--- src/rtl/or1200_ifetch_resp.sv ---
// Instruction-fetch responder: serves IF-stage fetches from a one-word
// last-fetch buffer or a Wishbone classic read. Adds retry handling, a
// bus timeout that turns hangs into errors, and abort draining.
module or1200_ifetch_resp #(
  parameter int unsigned TIMEOUT_CYCLES = 255,
  parameter bit          BUF_EN         = 1'b1
) (
  input  logic        clk,
  input  logic        rst,
  input  logic        icpu_cycstb_i,
  input  logic [31:0] icpu_adr_i,
  input  logic [3:0]  icpu_tag_i,
  input  logic        icpu_inv_i,
  output logic [31:0] icpu_dat_o,
  output logic        icpu_ack_o,
  output logic        icpu_err_o,
  output logic [31:0] icpu_adr_o,
  output logic [3:0]  icpu_tag_o,
  output logic        iwb_cyc_o,
  output logic        iwb_stb_o,
  output logic [31:0] iwb_adr_o,
  output logic [3:0]  iwb_sel_o,
  output logic        iwb_we_o,
  output logic [2:0]  iwb_cti_o,
  input  logic [31:0] iwb_dat_i,
  input  logic        iwb_ack_i,
  input  logic        iwb_err_i,
  input  logic        iwb_rty_i
);

  localparam int unsigned WORD_W = 30;
  localparam int unsigned DATA_W = 32;
  localparam int unsigned CNT_W  = 8;
  localparam int unsigned CNT_EW = CNT_W + 1;

  localparam logic [3:0]        TAG_NI   = 4'h1;
  localparam logic [3:0]        TAG_BE   = 4'hb;
  localparam logic [CNT_EW-1:0] TO_LIMIT = CNT_EW'(TIMEOUT_CYCLES);
  localparam bit                TO_ON    = (TIMEOUT_CYCLES != 0);

  typedef enum logic [2:0] {IDLE, BUS, RETRY, DRAIN, RESP} state_t;

  state_t              state_q, state_d;
  logic [CNT_W-1:0]    cnt_q, cnt_d, cnt_step;
  logic [CNT_EW-1:0]   cnt_plus;
  logic                timeout_hit;
  logic                inv_seen_q, inv_seen_d;
  logic                buf_valid_q, buf_valid_d;
  logic [WORD_W-1:0]   buf_adr_q, buf_adr_d;
  logic [DATA_W-1:0]   buf_dat_q, buf_dat_d;
  logic                buf_hit;

  logic [DATA_W-1:0]   dat_d;
  logic                ack_d, err_d;
  logic [31:0]         adr_d;
  logic [3:0]          tag_d;
  logic                cyc_d, stb_d;
  logic [31:0]         wadr_d;
  logic [3:0]          sel_d;

  // Tag and the byte-offset bits carry no meaning for a word fetch.
  logic unused_bits;
  assign unused_bits = ^{icpu_tag_i, icpu_adr_i[1:0]};

  // Read-only instruction port, classic cycles only.
  assign iwb_we_o  = 1'b0;
  assign iwb_cti_o = 3'b000;

  // Next-state, next-output and buffer update decode.
  always_comb begin
    state_d     = state_q;
    cnt_d       = cnt_q;
    inv_seen_d  = inv_seen_q | icpu_inv_i;
    buf_valid_d = buf_valid_q;
    buf_adr_d   = buf_adr_q;
    buf_dat_d   = buf_dat_q;
    dat_d       = icpu_dat_o;
    ack_d       = 1'b0;
    err_d       = 1'b0;
    adr_d       = icpu_adr_o;
    tag_d       = 4'h0;
    cyc_d       = iwb_cyc_o;
    stb_d       = iwb_stb_o;
    wadr_d      = iwb_adr_o;
    sel_d       = iwb_sel_o;

    cnt_plus    = CNT_EW'(cnt_q) + CNT_EW'(1);
    timeout_hit = TO_ON && (cnt_plus >= TO_LIMIT);
    cnt_step    = (cnt_q == {CNT_W{1'b1}}) ? cnt_q : cnt_q + CNT_W'(1);
    buf_hit     = BUF_EN && buf_valid_q && !icpu_inv_i &&
                  (buf_adr_q == icpu_adr_i[31:2]);

    unique case (state_q)
      IDLE: begin
        cnt_d      = '0;
        inv_seen_d = icpu_inv_i;
        if (icpu_cycstb_i) begin
          if (buf_hit) begin
            dat_d   = buf_dat_q;
            adr_d   = {buf_adr_q, 2'b00};
            ack_d   = 1'b1;
            tag_d   = TAG_NI;
            state_d = RESP;
          end else begin
            wadr_d  = {icpu_adr_i[31:2], 2'b00};
            cyc_d   = 1'b1;
            stb_d   = 1'b1;
            sel_d   = 4'hf;
            state_d = BUS;
          end
        end
      end

      BUS: begin
        cnt_d = cnt_step;
        if (iwb_err_i || iwb_ack_i || (timeout_hit && !iwb_rty_i && icpu_cycstb_i)) begin
          cyc_d   = 1'b0;
          stb_d   = 1'b0;
          sel_d   = 4'h0;
          adr_d   = iwb_adr_o;
          state_d = RESP;
          if (!iwb_err_i && iwb_ack_i) begin
            dat_d = iwb_dat_i;
            ack_d = 1'b1;
            tag_d = TAG_NI;
            if (BUF_EN && !inv_seen_d) begin
              buf_valid_d = 1'b1;
              buf_adr_d   = iwb_adr_o[31:2];
              buf_dat_d   = iwb_dat_i;
            end
          end else begin
            dat_d       = '0;
            err_d       = 1'b1;
            tag_d       = TAG_BE;
            buf_valid_d = 1'b0;
          end
        end else if (iwb_rty_i) begin
          stb_d   = 1'b0;
          state_d = RETRY;
        end else if (!icpu_cycstb_i) begin
          state_d = DRAIN;
        end
      end

      RETRY: begin
        cnt_d = cnt_step;
        if (timeout_hit) begin
          cyc_d       = 1'b0;
          stb_d       = 1'b0;
          sel_d       = 4'h0;
          adr_d       = iwb_adr_o;
          dat_d       = '0;
          err_d       = 1'b1;
          tag_d       = TAG_BE;
          buf_valid_d = 1'b0;
          state_d     = RESP;
        end else begin
          stb_d   = 1'b1;
          state_d = BUS;
        end
      end

      DRAIN: begin
        cnt_d = cnt_step;
        if (iwb_ack_i || iwb_err_i || iwb_rty_i || timeout_hit) begin
          cyc_d   = 1'b0;
          stb_d   = 1'b0;
          sel_d   = 4'h0;
          cnt_d   = '0;
          state_d = IDLE;
        end
      end

      RESP: begin
        cnt_d   = '0;
        state_d = IDLE;
      end

      default: begin
        cyc_d   = 1'b0;
        stb_d   = 1'b0;
        sel_d   = 4'h0;
        cnt_d   = '0;
        state_d = IDLE;
      end
    endcase

    // An invalidate always beats a same-cycle buffer fill.
    if (icpu_inv_i) buf_valid_d = 1'b0;
  end

  // State, counter, buffer and output registers.
  always_ff @(posedge clk or negedge rst) begin
    if (!rst) begin
      state_q     <= IDLE;
      cnt_q       <= '0;
      inv_seen_q  <= 1'b0;
      buf_valid_q <= 1'b0;
      buf_adr_q   <= '0;
      buf_dat_q   <= '0;
      icpu_dat_o  <= '0;
      icpu_ack_o  <= 1'b0;
      icpu_err_o  <= 1'b0;
      icpu_adr_o  <= '0;
      icpu_tag_o  <= 4'h0;
      iwb_cyc_o   <= 1'b0;
      iwb_stb_o   <= 1'b0;
      iwb_adr_o   <= '0;
      iwb_sel_o   <= 4'h0;
    end else begin
      state_q     <= state_d;
      cnt_q       <= cnt_d;
      inv_seen_q  <= inv_seen_d;
      buf_valid_q <= buf_valid_d;
      buf_adr_q   <= buf_adr_d;
      buf_dat_q   <= buf_dat_d;
      icpu_dat_o  <= dat_d;
      icpu_ack_o  <= ack_d;
      icpu_err_o  <= err_d;
      icpu_adr_o  <= adr_d;
      icpu_tag_o  <= tag_d;
      iwb_cyc_o   <= cyc_d;
      iwb_stb_o   <= stb_d;
      iwb_adr_o   <= wadr_d;
      iwb_sel_o   <= sel_d;
    end
  end

endmodule

--- config.mk ---
export PLATFORM = ihp-sg13g2
export DESIGN_NAME = or1200_ifetch_resp
export DESIGN_NICKNAME = d
export VERILOG_FILES = /design/src/rtl/or1200_ifetch_resp.sv
export SDC_FILE = /design/constraint.sdc
export NUM_CORES = 1
export LEC_CHECK = 0
export ABC_AREA = 1
export BUFFER_PORTS_ARGS = -buffer_cell sg13g2_buf_2
export CORE_MARGIN = 20
export CORE_UTILIZATION = 57
export CTS_BUF_LIST = sg13g2_buf_2 sg13g2_buf_4 sg13g2_buf_8
export DETAILED_ROUTE_END_ITERATION = 7
export GPL_ROUTABILITY_DRIVEN = 0
export PLACE_DENSITY = 0.83
export RECOVER_POWER = 25
export SYNTH_ARGS = -nofsm -noshare
export SYNTH_HDL_FRONTEND = slang
export SYNTH_SLANG_ARGS = --single-unit
export TNS_END_PERCENT = 10
--- constraint.sdc ---
create_clock -name clk -period 2.1 [get_ports clk]
set_clock_uncertainty 0.2 [all_clocks]
set_input_delay 0.525 -clock clk [delete_from_list [all_inputs] [get_ports clk]]
set_output_delay 0.525 -clock clk [all_outputs]
set_load 0.05 [all_outputs]
--- ihp-sg13g2_excerpts/config.mk ---
# Excerpt of ihp-sg13g2/config.mk
# A value set with ?= is a default, which the design's own settings replace.
export DONT_USE_CELLS += \
sg13g2_lgcp_1 \
sg13g2_sighold \
sg13g2_slgcp_1 \
sg13g2_dfrbp_2
export MIN_ROUTING_LAYER    ?= Metal2
export MAX_ROUTING_LAYER    ?= Metal5
--- ihp-sg13g2_excerpts/tech.lef ---
# Excerpt of ihp-sg13g2/lef/sg13g2_tech.lef
LAYER Metal2
  TYPE ROUTING ;
  DIRECTION VERTICAL ;
  PITCH 0.48 ;
  WIDTH 0.20 ;
END Metal2
LAYER Metal3
  TYPE ROUTING ;
  DIRECTION HORIZONTAL ;
  PITCH 0.42 ;
  WIDTH 0.20 ;
END Metal3
LAYER Metal4
  TYPE ROUTING ;
  DIRECTION VERTICAL ;
  PITCH 0.48 ;
  WIDTH 0.20 ;
END Metal4
LAYER Metal5
  TYPE ROUTING ;
  DIRECTION HORIZONTAL ;
  PITCH 0.42 ;
  WIDTH 0.20 ;
END Metal5
# Excerpt of ihp-sg13g2/lef/sg13g2_stdcell.lef
SITE CoreSite
  CLASS CORE ;
  SIZE 0.48 BY 3.78 ;
END CoreSite
--- ihp-sg13g2_excerpts/setRC.tcl ---
# Excerpt of ihp-sg13g2/setRC.tcl
# kohm/um and pF/um, for estimates until the routed wires are extracted.
set_layer_rc -layer Metal2 -resistance 2.53519E-03 -capacitance 1.69121E-04
set_layer_rc -layer Metal3 -resistance 1.54329E-03 -capacitance 1.82832E-04
set_layer_rc -layer Metal4 -resistance 6.31424E-04 -capacitance 1.66454E-04
set_layer_rc -layer Metal5 -resistance 6.84051E-04 -capacitance 8.57431E-05
set_wire_rc -signal -resistance 2.07259E-03 -capacitance 1.73072E-04
set_wire_rc -clock -resistance 2.48603E-03 -capacitance 1.44812E-04
--- ihp-sg13g2_excerpts/cells.lib ---
/* Excerpt of the cell library that the flow read, with its values unchanged. Cells: for some kinds
   of gate, the type with the most instances after synthesis (run 1). It also covers part of the
   worst setup path after synthesis (run 1). Some of that path's arcs have their delay table, with
   only the index points near the path's slews and loads. Other cells, attributes and tables are
   omitted. */
/* ihp-sg13g2/lib/sg13g2_stdcell_typ_1p20V_25C.lib */
library (sg13g2_stdcell_typ_1p20V_25C) {
  delay_model : table_lookup;
  capacitive_load_unit (1,pf);
  leakage_power_unit : "1pW";
  time_unit : "1ns";
  voltage_unit : "1V";
  nom_temperature : 25;
  nom_voltage : 1.2;
  operating_conditions (sg13g2_stdcell_typ_1p20V_25C) {
    process : 1;
    temperature : 25;
    voltage : 1.2;
  }
  lu_table_template (TIMING_DELAY_7x7ds1) {
    variable_1 : input_net_transition;
    variable_2 : total_output_net_capacitance;
  }
  cell (sg13g2_buf_8) {
    area : 23.5872;
    pin (X) {
      direction : "output";
      function : "A";
      timing () {
        related_pin : "A";
        timing_sense : positive_unate;
        timing_type : combinational;
        cell_fall (TIMING_DELAY_7x7ds1) {
          index_1 ("0.0186, 0.0966");
          index_2 ("0.001, 0.1872");
          values ( \
            "0.0630408, 0.128584", \
            "0.100198, 0.166951" \
          );
        }
      }
    }
    pin (A) {
      direction : "input";
      capacitance : 0.00856578;
    }
  }
  cell (sg13g2_dfrbpq_1) {
    area : 48.9888;
    cell_leakage_power : 510.516;
    pin (Q) {
      direction : "output";
      function : "IQ";
    }
    pin (CLK) {
      direction : "input";
      capacitance : 0.00276968;
    }
    pin (D) {
      direction : "input";
      capacitance : 0.00141962;
    }
    pin (RESET_B) {
      direction : "input";
      capacitance : 0.00508666;
    }
    ff (IQ,IQN) {
      clear : "RESET_B'";
      clocked_on : "CLK";
      next_state : "D";
    }
  }
  cell (sg13g2_inv_1) {
    area : 5.4432;
    cell_leakage_power : 63.0032;
    pin (Y) {
      direction : "output";
      function : "!(A)";
      timing () {
        related_pin : "A";
        timing_sense : negative_unate;
        timing_type : combinational;
        cell_rise (TIMING_DELAY_7x7ds1) {
          index_1 ("0.0186, 0.0966");
          index_2 ("0.001, 0.0234");
          values ( \
            "0.0205647, 0.0848969", \
            "0.0398334, 0.127379" \
          );
        }
      }
    }
    pin (A) {
      direction : "input";
      capacitance : 0.00286745;
    }
  }
  cell (sg13g2_nand2_1) {
    area : 7.2576;
    cell_leakage_power : 81.2456;
    pin (Y) {
      direction : "output";
      function : "!(A*B)";
      timing () {
        related_pin : "A";
        timing_sense : negative_unate;
        timing_type : combinational;
        cell_fall (TIMING_DELAY_7x7ds1) {
          index_1 ("0.0186, 0.0966");
          index_2 ("0.001, 0.0234, 0.039");
          values ( \
            "0.0301493, 0.124142, 0.187883", \
            "0.0529312, 0.165599, 0.230177" \
          );
        }
      }
    }
    pin (A) {
      direction : "input";
      capacitance : 0.00288593;
    }
    pin (B) {
      direction : "input";
      capacitance : 0.00297812;
    }
  }
  cell (sg13g2_nand2_2) {
    area : 10.8864;
    pin (Y) {
      direction : "output";
      function : "!(A*B)";
      timing () {
        related_pin : "A";
        timing_sense : negative_unate;
        timing_type : combinational;
        cell_rise (TIMING_DELAY_7x7ds1) {
          index_1 ("0.0186, 0.0966, 0.174");
          index_2 ("0.001, 0.0468, 0.078");
          values ( \
            "0.0204448, 0.0866931, 0.130066", \
            "0.0389719, 0.129352, 0.17423", \
            "0.0479238, 0.162963, 0.213153" \
          );
        }
      }
    }
    pin (A) {
      direction : "input";
      capacitance : 0.00559162;
    }
    pin (B) {
      direction : "input";
      capacitance : 0.00571313;
    }
  }
  cell (sg13g2_nor2_2) {
    area : 10.8864;
    pin (Y) {
      direction : "output";
      function : "!(A+B)";
      timing () {
        related_pin : "B";
        timing_sense : negative_unate;
        timing_type : combinational;
        cell_rise (TIMING_DELAY_7x7ds1) {
          index_1 ("0.0186, 0.0966");
          index_2 ("0.001, 0.0234");
          values ( \
            "0.0310609, 0.0993172", \
            "0.0515849, 0.133242" \
          );
        }
      }
    }
    pin (A) {
      direction : "input";
      capacitance : 0.00580332;
    }
    pin (B) {
      direction : "input";
      capacitance : 0.00560432;
    }
  }
  cell (sg13g2_nor2b_2) {
    area : 12.7008;
    pin (Y) {
      direction : "output";
      function : "!(A+!B_N)";
      timing () {
        related_pin : "A";
        timing_sense : negative_unate;
        timing_type : combinational;
        cell_fall (TIMING_DELAY_7x7ds1) {
          index_1 ("0.0186, 0.0966, 0.174");
          index_2 ("0.001, 0.0468, 0.078");
          values ( \
            "0.0200522, 0.0762119, 0.112291", \
            "0.0392955, 0.122412, 0.161426", \
            "0.0494213, 0.157155, 0.202748" \
          );
        }
      }
    }
    pin (A) {
      direction : "input";
      capacitance : 0.00567165;
    }
    pin (B_N) {
      direction : "input";
      capacitance : 0.00268047;
    }
  }
}
Yosys cells after proc, flatten, opt, wreduce, memory -nomap -nowiden
Index checks and enable logic that the tools add are counted.

Register bits: 181. Input bits: 75. Output and inout bits: 112. Logic and storage cells: 121.

Add/subtract/negate cells: 2. Magnitude comparators: 1. Eq/ne operators: 17. Mux-type cells: 59. Bitwise logic cells: 4. Reduce and logical (&&, ||, !) cells: 23.

Operators with widths (number): $mux W32 (9); $pmux W32 S3 (2); $mux W4 (8); $eq A30 B30 Y1 (1); $mux W1 (22); $mux W3 (7); $pmux W4 S5 (1); $mux W8 (2); $pmux W8 S2 (1); $ne A2 B2 Y1 const B (6); $pmux W3 S4 (1); $pmux W4 S3 (1); $pmux W1 S5 (2); $reduce_and A5 Y1 (2); $add A8 B1 Y9 const B (1); $ge A9 B8 Y1 const B (1); $ne A3 B3 Y1 const B (3); $add A8 B1 Y8 const B (1); $eq A8 B8 Y1 const B (1); $ne A4 B4 Y1 const B (2); $reduce_and A4 Y1 (2); $eq A3 B2 Y1 const B (2); $pmux W1 S2 (3); $reduce_and A3 Y1 (2); 11 further kinds (23).

Longest topological paths before layout
Gate-level depths: netlist (run 1).

Depth after elaboration: 8. Gate-level depth with buffers: 16. Mapped depth without buffers: 14.

Worst setup path after synthesis (run 1)
OpenSTA, ideal clock, no wires.

Path kind: input to register. From: input port icpu_adr_i[5]. To: register icpu_adr_o[31]. Setup time: 119 ps. Arrival time: 1452 ps. Slack: 328 ps. Stages on the path: 16. Path buffers: 3. Cells stage by stage: inv_1 nor2_1 inv_1 nand2_1 nor3_1 nand3_1 nor2b_1 nand2_1 nor2_2 nor2b_2 buf_8 nand2_2 buf_16 buf_16 nand2_2 nand2_1.

Cells in the longest elaborated chain, start to end: 4.

RTL lines: from (decl) (RTL line 11) `input logic [31:0] icpu_adr_i,`; $eq A30 B30 Y1 (RTL line 91) `(buf_adr_q == icpu_adr_i[31:2]);`; $logic_and A1 B1 Y1 (RTL line 90) `buf_hit = BUF_EN && buf_valid_q && !icpu_inv_i &&`; $ne A2 B2 Y1 (no source line); $reduce_and A5 Y1 (no source line); to (signal assigned) (RTL line 220) `icpu_adr_o <= adr_d;`; to (decl) (RTL line 17) `output logic [31:0] icpu_adr_o,`.

No other way between the ends. A chain may end at the register's enable or synchronous reset.

Worst setup path in the final report (run 1)
From: input port icpu_adr_i[15]. To: register icpu_dat_o[15].

Cells in the longest elaborated chain, start to end: 4.

RTL lines: $eq A30 B30 Y1 (RTL line 91); $logic_and A1 B1 Y1 (RTL line 90); $ne A2 B2 Y1 (no source line); $reduce_and A5 Y1 (no source line); to (signal assigned) (RTL line 217) `icpu_dat_o <= dat_d;`; to (decl) (RTL line 14) `output logic [31:0] icpu_dat_o,`.

No other way between the ends.

Cells and area after synthesis (run 1), for the excerpt's cell types
Instances and area: nand2_1 (number 219, total area 1589.4 µm²); dfrbpq_1 (number 172, total area 8426.1 µm²); inv_1 (number 98, total area 533.4 µm²); nand2_2 (number 39, total area 424.6 µm²); nor2_2 (number 4, total area 43.5 µm²); buf_8 (number 2, total area 47.2 µm²); nor2b_2 (number 2, total area 25.4 µm²); types not in the excerpt (26) (number 515, total area 5344.0 µm²); all cells (number 1051, total area 16433.6 µm²).

Cell delays on the worst setup path before layout (run 1)
OpenSTA, ideal clock, no wires.

Path kind: input to register. Input arrival: 0.5250 ns.

Arc by arc: inv_1 (arc A -> Y, edges fall -> rise, slew at the input 0.0000 ns, fanout 3, load 0.0094 pF, arc delay 0.0380 ns); nor2_1 (arc B -> Y, edges rise -> fall, slew at the input 0.0423 ns, fanout 2, load 0.0057 pF, arc delay 0.0408 ns); inv_1 (arc A -> Y, edges fall -> rise, slew at the input 0.0363 ns, fanout 2, load 0.0059 pF, arc delay 0.0400 ns); nand2_1 (arc A -> Y, edges rise -> fall, slew at the input 0.0352 ns, fanout 1, load 0.0028 pF, arc delay 0.0430 ns); nor3_1 (arc C -> Y, edges fall -> rise, slew at the input 0.0320 ns, fanout 1, load 0.0031 pF, arc delay 0.0783 ns); nand3_1 (arc B -> Y, edges rise -> fall, slew at the input 0.0811 ns, fanout 1, load 0.0028 pF, arc delay 0.0859 ns); nor2b_1 (arc A -> Y, edges fall -> rise, slew at the input 0.0591 ns, fanout 1, load 0.0031 pF, arc delay 0.0603 ns); nand2_1 (arc B -> Y, edges rise -> fall, slew at the input 0.0524 ns, fanout 2, load 0.0086 pF, arc delay 0.0792 ns); nor2_2 (arc B -> Y, edges fall -> rise, slew at the input 0.0654 ns, fanout 1, load 0.0058 pF, arc delay 0.0598 ns); nor2b_2 (arc A -> Y, edges rise -> fall, slew at the input 0.0504 ns, fanout 1, load 0.0084 pF, arc delay 0.0388 ns); buf_8 (arc A -> X, edges fall -> fall, slew at the input 0.0322 ns, fanout 10, load 0.0295 pF, arc delay 0.0796 ns); nand2_2 (arc A -> Y, edges fall -> rise, slew at the input 0.0270 ns, fanout 1, load 0.0173 pF, arc delay 0.0470 ns); buf_16 (arc A -> X, edges rise -> rise, slew at the input 0.0546 ns, fanout 9, load 0.1134 pF, arc delay 0.0958 ns); buf_16 (arc A -> X, edges rise -> rise, slew at the input 0.0431 ns, fanout 10, load 0.0571 pF, arc delay 0.0790 ns); nand2_2 (arc A -> Y, edges rise -> fall, slew at the input 0.0291 ns, fanout 1, load 0.0028 pF, arc delay 0.0347 ns); nand2_1 (arc A -> Y, edges fall -> rise, slew at the input 0.0310 ns, fanout 1, load 0.0014 pF, arc delay 0.0273 ns).

Arrival time: 1.4523 ns. Required time: 1.7807 ns. Slack: 0.3285 ns.

==> results.md, run 1 <==
* Run status: finished with violations
* Violated checks: fanout limit
* Slew headroom at 87.7%
* Fin crit share at 92.2%
* Hold_buf cts at 0
* Iter 0 DRT Violations at 415
* Worst reg2reg startpoint: buf_adr_q[7]$_DFFE_PN0P_
* Cells along the critical path: buf_2 > inv_1 > nand2_1 > nand2_1 > nor4_1 > nor2b_2 > nand2_2 > nor2_2 > nor2b_2 > nand2_2 > buf_8 > buf_2 > buf_8 > nand2b_2 > nand2_1
* Max-fanout violation count at 1
* Syn Area/Cell at 15.6 sq um
* Cell Area, Placed at 18600 sq um
* Inserted Diodes at 0
* Crit path arrival time at 1.92 ns
* Critical path's largest stage delay at 0.24 ns
* RSZ-0062 raised after global routing: false
* Worst-path clk slew at 0.03 ns
* Synth unique cells at 33
* Metal4 wire len at 1.40 mm
* VDD IR max at 0.0216 V
* Area grow syn2layout at 20.5%
* Synth area leaders: dfrbpq_1 51%, nand2_1 9.7%, o21ai_1 5.2%
* Number of cell rows at 44
* WHS at 0.0903 ns
* Die height at 210 um
* Tot GR Track Use at 10.7%
* Clock Latency Late Sink at 0.31 ns
* CTS tree: done
* Hold Crit Class: register to register
* Sink of the worst hold path: iwb_stb_o$_DFFE_PN0P_
* Cell repeated most along the worst path: nand2_1
* Fin nets at 1447
* Max-cap violations at 0
* Worst hold start: iwb_stb_o$_DFFE_PN0P_
* H-tree Lvls at 5
* Dominant cell type by area after synthesis: dfrbpq_1
* Hold Vio Cnt, Final at 0
* Final antenna-violating net count at 0
* Sequential fraction of the synthesis area at 51.3%
* DRT Metal2 WL at 18.2 mm
* GR Overflow Total at 0
* Post-DP HPWL at 28.7 mm
* Vias at 8058
* Worst slew pin tran at 0.308 ns
* Setup crit start kind: primary input
* Metal3 wire length at 16.1 mm
* Synthesized flop and latch total at 172
* Vias per inst at 5.83
* CP Class: primary input to register
* R2R Path End: icpu_dat_o[15]$_DFFE_PN0P_
* Highest Clock Rate at 0.516 GHz
* Final min period at 1.94 ns
* CTS Buffer Depth at 3
* Final setup vio count at 0
* CTS Buf Count at 49
* Final Max Slew Viols at 0
* Area of the die at 44000 sq um
* YS warnings at 1
* Initial Utilization at 58.3%
* Core area at 28200 sq um
* Reg2reg setup slack at 0.20 ns
* Max layer used: Metal5
* Largest net degree at the start of global routing at 17
* TritonCTS Sinks at 172
* DRC violations left at 0
* Overall die width at 210 um
* Share of cells above drive strength 1 at 23.6%
* 1st-pass router iterations at 5
* Mean routed wirelength per cell at 25.8 um
* Leak Pwr at 667 nW
* Crit. End Element: register
* Worst reg-to-reg path cell count at 14
* CP Max Fanout at 8
* Ports at 187
* Vias in the first global route at 8095
* # Taps at 0
* Hold Crit Depth at 2
* Power per standard cell area at 766 nW/um^2
* Buffers on Ports at 171
* Routed WL at 35.7 mm
* Final Util at 70.3%
* First-pass GRT wire length at 54.5 mm
* Critical path's slowest cell: nor4_1
* Crit path required time at 2.09 ns
* CTS root buffer: buf_8
* Initial antenna violation count at 0
* Post-route cell area at 19800 sq um
* Cells after synthesis at 1051
* Synthesized area at 16400 sq um
* Top cell type's share of synthesized area at 51.3%
==> metrics by stage <==
stage	power, mW	TNS [ns]	setup slack [ns]	cells
floorplan	10.9	0	0.328	1059
global placement	12.3	0	0.00217	1320
detailed placement	12.5	-6.40	-0.266	1321
CTS	15.2	0	0.0512	1382
global route	15.9	0	0.0752	1382
finish	15.2	0	0.163	1382
==> what timing repair did <==
action / in CTS / in global routing
setup buffers: 0 / 0
gates resized for setup: 0 / 1
endpoints found under the setup margin: 0 / 21
==> synth_stat cells <==
library cell / instances
xnor2_1: 8
buf_16: 7
nor2b_1: 11
and3_1: 1
nand3b_1: 2
nor3_2: 1
nand2_1: 219
nand4_1: 3
buf_4: 10
xor2_1: 1
nor2_2: 4
or2_1: 2
a21oi_1: 24
nand3_1: 77
nor4_1: 3
inv_2: 2
nor2b_2: 2
and2_1: 4
buf_2: 21
a21o_1: 2
mux2_1: 32
buf_1: 29
nor3_1: 17
nand2b_1: 8
o21ai_1: 95
nor2_1: 93
a22oi_1: 32
tielo: 1
buf_8: 2
nand2b_2: 29
inv_1: 98
nand2_2: 39
dfrbpq_1: 172
==> cell families (layout without fill, tap and decap cells) <==
logic type                count (synthesis)  count (layout)  share of synthesized area [%]
AOI/OAI and AO/OA                       153             153                           8.84
xor gates and xnor gates                  9               9                          0.795
buffers and inverters                   169             492                           8.88
DFF                                     172             172                           51.3
muxes                                    32              32                           3.53
other                                     1               9                         0.0442
and+or+nand+nor                         515             515                           26.6
==> state kept, by name (all words and copies together) (netlist names) <==
signal       flops
inv_seen_q       1
icpu_tag_o       2
iwb_adr_o       30
icpu_dat_o      32
iwb_sel_o        1
state_q          3
icpu_ack_o       1
iwb_stb_o        1
buf_dat_q       32
buf_adr_q       30
cnt_q            8
buf_valid_q      1
icpu_adr_o      30
==> layout make-up <==
cell class	count	area [sq um]
Clock inverter	12	65.3
Tie cell	9	65.3
Sequential cell	172	8430
Timing Repair Buffer	331	3010
Clock buffer	49	1160
Fill cell	1283	8380
Inverter	100	548
Multi-Input combinational cell	709	6540
==> worst max-delay path by stage <==
stage          slack (ns)                    endpoint          startpoint
2_1_floorplan        0.33  icpu_adr_o[31]$_DFFE_PN0P_       icpu_adr_i[5]
3_3_place_gp        0.002  icpu_adr_o[16]$_DFFE_PN0P_      icpu_adr_i[21]
3_5_place_dp        -0.27   icpu_adr_o[9]$_DFFE_PN0P_      icpu_adr_i[15]
4_1_cts              0.05   icpu_adr_o[5]$_DFFE_PN0P_      icpu_adr_i[15]
5_1_grt              0.08  icpu_dat_o[15]$_DFFE_PN0P_  cnt_q[0]$_DFF_PN0_
6_report             0.16  icpu_dat_o[15]$_DFFE_PN0P_      icpu_adr_i[15]
==> metal layers <==
metal / global-route usage [%] / vias to the layer above
Metal5: 0 / -
Metal3: 17.1 / 222
Metal1: - / 4172
Metal4: 0.482 / 4
Metal2: 26.1 / 3660
==> report_power, final <==
group          internal, mW  switching, mW
Combinational          1.92           3.59
Sequential             6.39          0.571
Clock                  1.72          0.969
==> worst max-delay path, delay by kind of cell <==
kind	cells	cell delay (ns)
buf+inv	5	0.49
simple gates	10	0.91
==> placed cells by master (no fill, tap or decap), drive strengths merged, types with 2 or more instances in the layout <==
cell type | synthesis | routed
nand3b | 2 | 2
nand2 | 258 | 258
nor3 | 18 | 18
inv | 100 | 112
nor4 | 3 | 3
o21ai | 95 | 95
mux2 | 32 | 32
nand3 | 77 | 77
xnor2 | 8 | 8
or2 | 2 | 2
nand4 | 3 | 3
nor2b | 13 | 13
nand2b | 37 | 37
a21oi | 24 | 24
dfrbpq | 172 | 172
nor2 | 97 | 97
and2 | 4 | 4
a22oi | 32 | 32
tielo | 1 | 9
buf | 69 | 380
a21o | 2 | 2
(Power assumes the default switching activity.)
==> run 2, diff against run 1 <==
--- a/config.mk
+++ b/config.mk
@@ -8,11 +8,12 @@
 export ABC_AREA = 1
 export BUFFER_PORTS_ARGS = -buffer_cell sg13g2_buf_2
 export CORE_MARGIN = 20
-export CORE_UTILIZATION = 57
-export CTS_BUF_LIST = sg13g2_buf_2 sg13g2_buf_4 sg13g2_buf_8
+export CORE_UTILIZATION = 56
+export CTS_BUF_LIST = sg13g2_buf_16
+export CTS_CLUSTER_DIAMETER = 30
 export DETAILED_ROUTE_END_ITERATION = 7
 export GPL_ROUTABILITY_DRIVEN = 0
-export PLACE_DENSITY = 0.83
+export PLACE_DENSITY = 0.82
 export RECOVER_POWER = 25
 export SYNTH_ARGS = -nofsm -noshare
 export SYNTH_HDL_FRONTEND = slang
==> run 2 against run 1 <==
  * Critical path depth is 4 lower
  * The run still ends with fanout limit unresolved
  * Die area is 1.4% higher
  * Highest routed layer unchanged
  * Largest power group unchanged
  * Final cell count is 2.2% lower
==> results.md, run 2 (same netlist as run 1, synthesis figures left out) <==
* TritonCTS Sinks at 172 (unchanged)
* Post-route cell area at 20700 sq um (was 19800 sq um)
* Worst hold start: iwb_stb_o$_DFFE_PN0P_ (unchanged)
* Final Util at 72.8% (was 70.3%)
* Violated checks: fanout limit (unchanged)
* First-pass GRT wire length at 56.9 mm (was 54.5 mm)
* CTS tree: done (unchanged)
* CP Class: register to register (was primary input to register)
* Fin crit share at 90.3% (was 92.2%)
* Hold Crit Depth at 2 (unchanged)
* Ports at 187 (unchanged)
* CTS Buffer Depth at 3 (unchanged)
* Final min period at 1.90 ns (was 1.94 ns)
* Vias per inst at 5.98 (was 5.83)
* Iter 0 DRT Violations at 425 (was 415)
* RSZ-0062 raised after global routing: false (unchanged)
* Max-fanout violation count at 1 (unchanged)
* Most common cell after layout, fill and taps aside: nand2_1 (unchanged)
* Largest net degree at the start of global routing at 17 (unchanged)
* GR Overflow Total at 0 (unchanged)
* CP Max Fanout at 8 (unchanged)
* Buffers on Ports at 171 (unchanged)
* Tot GR Track Use at 11.1% (was 10.7%)
* Vias in the first global route at 7955 (was 8095)
* Crit. End Element: register (unchanged)
* Die height at 211 um (was 210 um)
* Vias at 8082 (was 8058)
* VDD IR max at 0.0304 V (was 0.0216 V)
* Cell Area, Placed at 18400 sq um (was 18600 sq um)
* Largest registers: buf_dat_q (32), icpu_dat_o (32) (unchanged)
* Final antenna-violating net count at 0 (unchanged)
* Final Max Slew Viols at 0 (unchanged)
* Clock Latency Late Sink at 0.29 ns (was 0.31 ns)
* Share of cells above drive strength 1 at 24.1% (was 23.6%)
* Worst reg-to-reg path cell count at 11 (was 14)
* Crit path required time at 2.07 ns (was 2.09 ns)
* Initial antenna violation count at 0 (unchanged)
* Initial Utilization at 57.8% (was 58.3%)
* DRC violations left at 0 (unchanged)
* 1st-pass router iterations at 5 (unchanged)
* CTS resizes at 0 (unchanged)
* Final setup vio count at 0 (unchanged)
* Area grow syn2layout at 25.9% (was 20.5%)
* Area of the die at 44700 sq um (was 44000 sq um)
* Max-cap violations at 0 (unchanged)
* Worst reg2reg startpoint: cnt_q[0]$_DFF_PN0_ (was buf_adr_q[7]$_DFFE_PN0P_)
* Mean routed wirelength per cell at 27.7 um (was 25.8 um)
* Power per standard cell area at 830 nW/um^2 (was 766 nW/um^2)
* Reg2reg setup slack at 0.20 ns (about the same)
* # Post-CTS Setup Buffers at 0 (unchanged)
* Hold Vio Cnt, Final at 0 (unchanged)
* Setup crit start kind: register (was primary input)
* R2R Path End: icpu_adr_o[15]$_DFFE_PN0P_ (was icpu_dat_o[15]$_DFFE_PN0P_)
* Worst-path clk slew at 0.02 ns (was 0.03 ns)
* Leak Pwr at 657 nW (was 667 nW)
* H-tree Lvls at 5 (unchanged)
* Hold_buf cts at 0 (unchanged)
* # Taps at 0 (unchanged)
* CTS Buf Count at 49 (unchanged)
* Inserted Diodes at 0 (unchanged)
* Core area at 28400 sq um (was 28200 sq um)
* Crit path arrival time at 1.86 ns (was 1.92 ns)
* TNS Setup at 0 ns (unchanged)
* Most frequent cells in the layout: 220 x nand2_1, 182 x buf_2, 172 x dfrbpq_1, 110 x inv_1, 100 x buf_1 (was 219 x nand2_1, 182 x buf_2, 172 x dfrbpq_1, 130 x buf_1, 110 x inv_1)
* Routed WL at 37.5 mm (was 35.7 mm)
* Post-DP HPWL at 28.5 mm (was 28.7 mm)
* Hold Crit Class: register to register (unchanged)
* Slew headroom at 86.1% (was 87.7%)
* Fin nets at 1417 (was 1447)
* CTS root buffer: buf_16 (was buf_8)
* Highest Clock Rate at 0.527 GHz (was 0.516 GHz)
* Run status: finished with violations (unchanged)
* Sink of the worst hold path: iwb_stb_o$_DFFE_PN0P_ (unchanged)
* Worst slew pin tran at 0.348 ns (was 0.308 ns)
* Filler cells at 1228 (was 1283)
* Overall die width at 211 um (was 210 um)
* WHS at 0.0904 ns (was 0.0903 ns)
* Number of cell rows at 44 (unchanged)
## run 2: layout make-up
cell class	count	area [sq um]	share of cell area [%]
Clock buffer	49	2220	10.7
Timing Repair Buffer	301	2820	13.6
Clock inverter	12	65.3	0.316
Multi-Input combinational cell	709	6540	31.6
Tie cell	9	65.3	0.316
Inverter	100	548	2.65
Sequential cell	172	8430	40.7
## run 2: where the power goes
group,switching [mW],internal (mW)
registers,0.592,6.40
clock network,1.26,3.39
logic,3.65,1.89
total,5.49,11.7
## run 2: through the flow
stage                     total power [mW]  worst slack, ns  cells
after floorplan                       10.9            0.328   1059
final                                 17.2            0.203   1352
after CTS                             17.2            0.210   1352
after global routing                  17.9           0.0549   1352
after detailed placement              12.5          -0.0727   1291
after global placement                12.3          -0.0231   1291
## run 2: per-layer routing
metal | wire length [um] | vias to the layer above | track usage [%]
Metal2 | 19300 | 3678 | 28.4
Metal5 | 7 | - | 0
Metal1 | - | 4104 | -
Metal4 | 1890 | 4 | 0.287
Metal3 | 16300 | 296 | 17.1
## run 2: worst max path at each step
stage,endpoint,slack [ns],start
global placement,icpu_adr_o[23]$_DFFE_PN0P_,-0.02,icpu_inv_i
CTS,icpu_adr_o[15]$_DFFE_PN0P_,0.21,cnt_q[0]$_DFF_PN0_
global route,icpu_adr_o[16]$_DFFE_PN0P_,0.05,cnt_q[0]$_DFF_PN0_
floorplan,icpu_adr_o[31]$_DFFE_PN0P_,0.33,icpu_adr_i[5]
finish,icpu_adr_o[15]$_DFFE_PN0P_,0.20,cnt_q[0]$_DFF_PN0_
detailed placement,icpu_dat_o[29]$_DFFE_PN0P_,-0.07,icpu_adr_i[8]
## run 2: worst max-delay path, cell delays in order, from the launching register on
cell and delay [ns]:
dfrbpq_1 0.21, nand2_2 0.09, nor2_2 0.12, nand3_1 0.14
nand2b_1 0.14, nand3_1 0.16, nand2_2 0.07, nand2_2 0.09
buf_1 0.20, buf_1 0.21, nand3_1 0.09, nand2_1 0.06
